### src/rtl/rvx_core_bus_arbiter.sv
// Shares one memory port between the instruction and data buses; a batch of requests is served in turn and answered together.
// Build option RVX_BUS_ARBITER_FAST_RESPONSE_EN forwards a lone master's mem response combinationally and skips RESPOND.
//
// state       | meaning
// IDLE        | waiting for requests; latches the batch on first sight
// DBUS_ACCESS | latched data-bus access on the mem port
// IBUS_ACCESS | latched instruction fetch on the mem port
// RESPOND     | one-cycle coincident responses for the whole batch
module rvx_core_bus_arbiter #(
  parameter bit DBUS_PRIORITY = 1'b1
) (
  input  logic        clock,
  input  logic        reset,
  input  logic [31:0] ibus_address,
  input  logic        ibus_rrequest,
  output logic [31:0] ibus_rdata,
  output logic        ibus_rresponse,
  input  logic [31:0] dbus_address,
  input  logic        dbus_rrequest,
  input  logic        dbus_wrequest,
  input  logic [31:0] dbus_wdata,
  input  logic [3:0]  dbus_wstrobe,
  output logic [31:0] dbus_rdata,
  output logic        dbus_rresponse,
  output logic        dbus_wresponse,
  output logic [31:0] mem_address,
  output logic        mem_rrequest,
  output logic        mem_wrequest,
  output logic [31:0] mem_wdata,
  output logic [3:0]  mem_wstrobe,
  input  logic [31:0] mem_rdata,
  input  logic        mem_rresponse,
  input  logic        mem_wresponse
);

`ifdef RVX_BUS_ARBITER_FAST_RESPONSE_EN
  localparam bit FAST_RESPONSE = 1'b1;
`else
  localparam bit FAST_RESPONSE = 1'b0;
`endif

  typedef enum logic [1:0] {IDLE, DBUS_ACCESS, IBUS_ACCESS, RESPOND} state_t;

  state_t      state, state_nxt;
  logic        pend_i, pend_d, op_write;
  logic [31:0] addr_i, addr_d, wdata_d, buf_i, buf_d;
  logic [3:0]  wstrobe_d;
  logic        req_i, req_d, batch_start, d_done, i_done, single;

  assign req_i       = ibus_rrequest;
  assign req_d       = dbus_rrequest | dbus_wrequest;
  assign batch_start = (state == IDLE) && (req_i || req_d);
  assign d_done      = (state == DBUS_ACCESS) && (op_write ? mem_wresponse : mem_rresponse);
  assign i_done      = (state == IBUS_ACCESS) && mem_rresponse;
  assign single      = pend_i ^ pend_d;

  always_ff @(posedge clock) begin
    if (reset) state <= IDLE;
    else       state <= state_nxt;
  end

  always_comb begin
    state_nxt = state;
    unique case (state)
      IDLE: begin
        if (req_d && (DBUS_PRIORITY || !req_i)) state_nxt = DBUS_ACCESS;
        else if (req_i)                         state_nxt = IBUS_ACCESS;
      end
      DBUS_ACCESS: begin
        if (d_done) begin
          if (DBUS_PRIORITY && pend_i)       state_nxt = IBUS_ACCESS;
          else if (FAST_RESPONSE && single)  state_nxt = IDLE;
          else                               state_nxt = RESPOND;
        end
      end
      IBUS_ACCESS: begin
        if (i_done) begin
          if (!DBUS_PRIORITY && pend_d)      state_nxt = DBUS_ACCESS;
          else if (FAST_RESPONSE && single)  state_nxt = IDLE;
          else                               state_nxt = RESPOND;
        end
      end
      RESPOND: state_nxt = IDLE;
      default: state_nxt = IDLE;
    endcase
  end

  // Buffers are cleared per batch so a master not in the batch reads 0 in RESPOND.
  always_ff @(posedge clock) begin
    if (reset) begin
      pend_i    <= 1'b0;
      pend_d    <= 1'b0;
      op_write  <= 1'b0;
      addr_i    <= '0;
      addr_d    <= '0;
      wdata_d   <= '0;
      wstrobe_d <= '0;
      buf_i     <= '0;
      buf_d     <= '0;
    end else begin
      if (batch_start) begin
        pend_i    <= req_i;
        pend_d    <= req_d;
        op_write  <= dbus_wrequest;
        addr_i    <= ibus_address;
        addr_d    <= dbus_address;
        wdata_d   <= dbus_wdata;
        wstrobe_d <= dbus_wstrobe;
        buf_i     <= '0;
        buf_d     <= '0;
      end
      if (d_done && !op_write) buf_d <= mem_rdata;
      if (i_done)              buf_i <= mem_rdata;
      if (state != IDLE && state_nxt == IDLE) begin
        pend_i <= 1'b0;
        pend_d <= 1'b0;
      end
    end
  end

  always_comb begin
    mem_address    = '0;
    mem_rrequest   = 1'b0;
    mem_wrequest   = 1'b0;
    mem_wdata      = '0;
    mem_wstrobe    = '0;
    ibus_rdata     = '0;
    ibus_rresponse = 1'b0;
    dbus_rdata     = '0;
    dbus_rresponse = 1'b0;
    dbus_wresponse = 1'b0;
    unique case (state)
      DBUS_ACCESS: begin
        mem_address  = addr_d;
        mem_rrequest = !op_write;
        mem_wrequest = op_write;
        if (op_write) begin
          mem_wdata   = wdata_d;
          mem_wstrobe = wstrobe_d;
        end
        if (FAST_RESPONSE && single) begin
          dbus_rresponse = d_done && !op_write;
          dbus_wresponse = d_done && op_write;
          if (d_done && !op_write) dbus_rdata = mem_rdata;
        end
      end
      IBUS_ACCESS: begin
        mem_address  = addr_i;
        mem_rrequest = 1'b1;
        if (FAST_RESPONSE && single) begin
          ibus_rresponse = i_done;
          if (i_done) ibus_rdata = mem_rdata;
        end
      end
      RESPOND: begin
        ibus_rresponse = pend_i;
        dbus_rresponse = pend_d && !op_write;
        dbus_wresponse = pend_d && op_write;
        ibus_rdata     = buf_i;
        dbus_rdata     = buf_d;
      end
      default: ;
    endcase
  end

endmodule

### config.mk
export PLATFORM = ihp-sg13g2
export DESIGN_NAME = rvx_core_bus_arbiter
export DESIGN_NICKNAME = d
export VERILOG_FILES = /design/src/rtl/rvx_core_bus_arbiter.sv
export SDC_FILE = /design/constraint.sdc
export NUM_CORES = 1
export LEC_CHECK = 0
export ABC_AREA = 1
export BUFFER_PORTS_ARGS = -buffer_cell sg13g2_buf_2
export CAP_MARGIN = 20
export CORE_ASPECT_RATIO = 0.7
export CORE_MARGIN = 18
export CORE_UTILIZATION = 33
export DETAILED_ROUTE_END_ITERATION = 12
export HOLD_SLACK_MARGIN = 0.12
export PLACE_DENSITY_LB_ADDON = 0.2
export SYNTH_ARGS = -nofsm -noshare
export SYNTH_HDL_FRONTEND = slang
export SYNTH_SLANG_ARGS = --single-unit
### constraint.sdc
create_clock -name clock -period 2.2 [get_ports clock]
set_input_delay 0.22 -clock clock [delete_from_list [all_inputs] [get_ports clock]]
set_output_delay 0.22 -clock clock [all_outputs]
set_load 0.005 [all_outputs]
==> results.txt <==
Count of boundary I/O pins: 276
Worst min-delay path category: input pin to flop
Register area: 0.00828 mm²
Weighted congestion at the end of routability-driven global placement: 0.584
Overall routed net length: 38.3 mm
Final cycle utilization of the critical path: 0.838
Cell chosen for the clock root: buf_8
Leading area contributor after synthesis: dfrbpq_1
Setup repair after global routing missed its margin: false
Footprint of the multi-input gates: 0.00504 mm²
N_diodes: 0
Clock buffer depth: 3
Synth Cell Area: 0.0146 mm²
Detailed Route Iter0 Violations: 224
Global-route wire length before repair: 58.0 mm
Post-synth top area share: 0.566
Maximum number of pins on one net before global-route repair: 17
Pins Over Slew Limit: 0
Post-CTS setup buffer count: 0
Post-synthesis area per instance: 15.5 µm²
CP peak stage delay: 0.21 ns
Master of the slowest instance on the critical path: dfrbpq_1
Post-DR wirelength/cell: 23.8 µm
Total power consumption of the routed design: 9.02 mW
Violated checks: max-fanout violations
Result of the run: complete, but fails checks
Via count normalized by instance count: 4.88
Fraction of layout instances using a drive strength above 1: 0.205
# nets final: 1743
Initial Utilization: 0.335
Total DRC errors in the routed layout: 0
Core region area: 0.0437 mm²
Static Leak: 1490 nW
Max-capacitance violation count: 0
Top cell types by occurrence after synthesis: a21oi_1, dfrbpq_1, nand2_1
CP Data Arrival Time: 1.62 ns
Final hold slack: 0.189 ns
Via total after detailed routing: 7860
Clock sink total: 169
Sequential share of the synthesized area: 0.566
Transition at the pin with the smallest max-transition slack: 0.334 ns
Height of the die: 212 µm
Top post-synthesis cells by area: dfrbpq_1, a21oi_1, o21ai_1, nand2_1, nor2b_1
CTS tree: built
FF+latch count, synth: 169
Maximum clock skew at final layout: 0.00456 ns
Max-fanout violation count: 1
Leading cell type by number of instances after synthesis: a21oi_1
Critical path startpoint category: flop
Crit path kind: flop to output port
Global-route total usage across every layer: 0.0814
Total Neg Setup Slack: 0 ns
PwrDens: 406 mW/mm²
Number of buffers added by the clock tree synthesis step: 49
Max transition margin: 0.867
Worst Path Max Fanout: 8
Share of the core filled with cells: 0.508
Data required, critical path: 1.98 ns
Buffers on Ports: 275
Syn-to-layout area delta: 51.5%
Die outline area: 0.0611 mm²
Post-Syn Instances: 943
Detailed Routing Iterations Pass 1: 4
Die X-Extent: 288 µm
Hold Vio Cnt, Final: 0
DPL Wire Length: 29.7 mm
Post-layout minimum cycle time: 1.84 ns
Number of tap cells inserted: 0
Nature of the critical path endpoint: output port
Remaining Overflow, GRT: 0
Count of antenna-violating nets left after detailed routing: 0
Vias in the first global route: 8516
CP Cell Sequence: inv_1, nor2_2, inv_2, nor2_1, inv_1, buf_1, buf_1, nor2b_1, buf_2
Peak Freq: 0.542 GHz
Setup violations, final: 0
Count of cell types in the netlist: 17
Worst IR drop on VDD: 6.35 mV
Top_reg_cell synth: dfrbpq_1
Fill cell count: 2555
Number of warnings printed during yosys synthesis: 1
Clock Latency Late Sink: 0.37 ns
CTS H-tree depth: 5
Antenna violations before repair: 0
# rows: 46
Clock slew seen by the registers of the worst setup and hold paths: 0.03 ns
==> per-layer routing <==
metal	GRT usage	wire (µm)	share of wire
Metal3	0.139	17500	0.46
Metal2	0.191	20200	0.53
Metal5	0	0	0
Metal4	0	602	0.016
==> area by class of cell <==
type,instances,area share
Clock buffer,49,0.0678
Clock inverter,9,0.00221
Inverter,112,0.0277
Multi-Input combinational cell,589,0.227
Sequential cell,169,0.373
Tie cell,169,0.0553
Timing Repair Buffer,514,0.247
==> cells in the final DEF, fill, tap and decap left out, drive strengths merged <==
master / instances
o21ai: 135
nand2: 169
nor3: 2
buf: 426
nand3: 2
nor2b: 103
inv: 121
dlygate4sd3: 137
tiehi: 169
a21oi: 170
dfrbpq: 169
nor2: 8
==> flip-flops by register name, summed over array words and instances, names as in the netlist <==
name and count:
addr_d 32, addr_i 32, buf_d 32, buf_i 32, op_write 1, pend_d 1
pend_i 1, state 2, wdata_d 32, wstrobe_d 4
==> through the flow <==
step                      setup WS, ns  cells  instance area (µm²)
final                            0.356   1611                22200
after detailed placement         0.536   1416                18400
after global routing             0.110   1611                22200
after floorplan                   1.20   1111                15900
after CTS                        0.292   1611                22200
after global placement           0.595   1416                18400
==> repair_timing <==
| action | 4_1_cts | 5_1_grt |
|---|---|---|
| hold buffers | 137 | 0 |
| hold endpoints to repair | 168 | 0 |
| endpoints found under the setup margin | 0 | 0 |
| gates resized for setup | 0 | 0 |
==> where the power goes <==
| part | switching [mW] | internal (mW) |
|---|---|---|
| registers | 0.105 | 4.59 |
| clock network | 1.03 | 2.17 |
| logic | 0.624 | 0.495 |
| total | 1.76 | 7.25 |
==> path summary, 6_finish.rpt <==
check | slack [ns] | depth (start not counted) | start | end
min reg2reg | 0.29 | 2 | addr_d[24]$_SDFFE_PP0P_ | addr_d[24]$_SDFFE_PP0P_
max reg2reg | 0.56 | 10 | state[0]$_SDFF_PP0_ | wdata_d[13]$_SDFFE_PP0P_
max | 0.36 | 9 | state[0]$_SDFF_PP0_ | mem_wdata[25]
min | 0.19 | 5 | mem_wresponse | state[1]$_SDFF_PP0_
==> cells by family after synthesis <==
| group | synth area share |
|---|---|
| other | 0.000496 |
| buffers and inverters | 0.0899 |
| AND/OR/NAND/NOR | 0.155 |
| AO/OA/AOI/OAI | 0.189 |
| flip-flops | 0.566 |
==> worst max-delay path, delay by kind of cell (launching register included) <==
family | cells | cell delay (ns)
buf+inv | 6 | 0.76
simple gates | 3 | 0.28
flops | 1 | 0.21
Note: power is estimated with default switching activity, not from simulation.
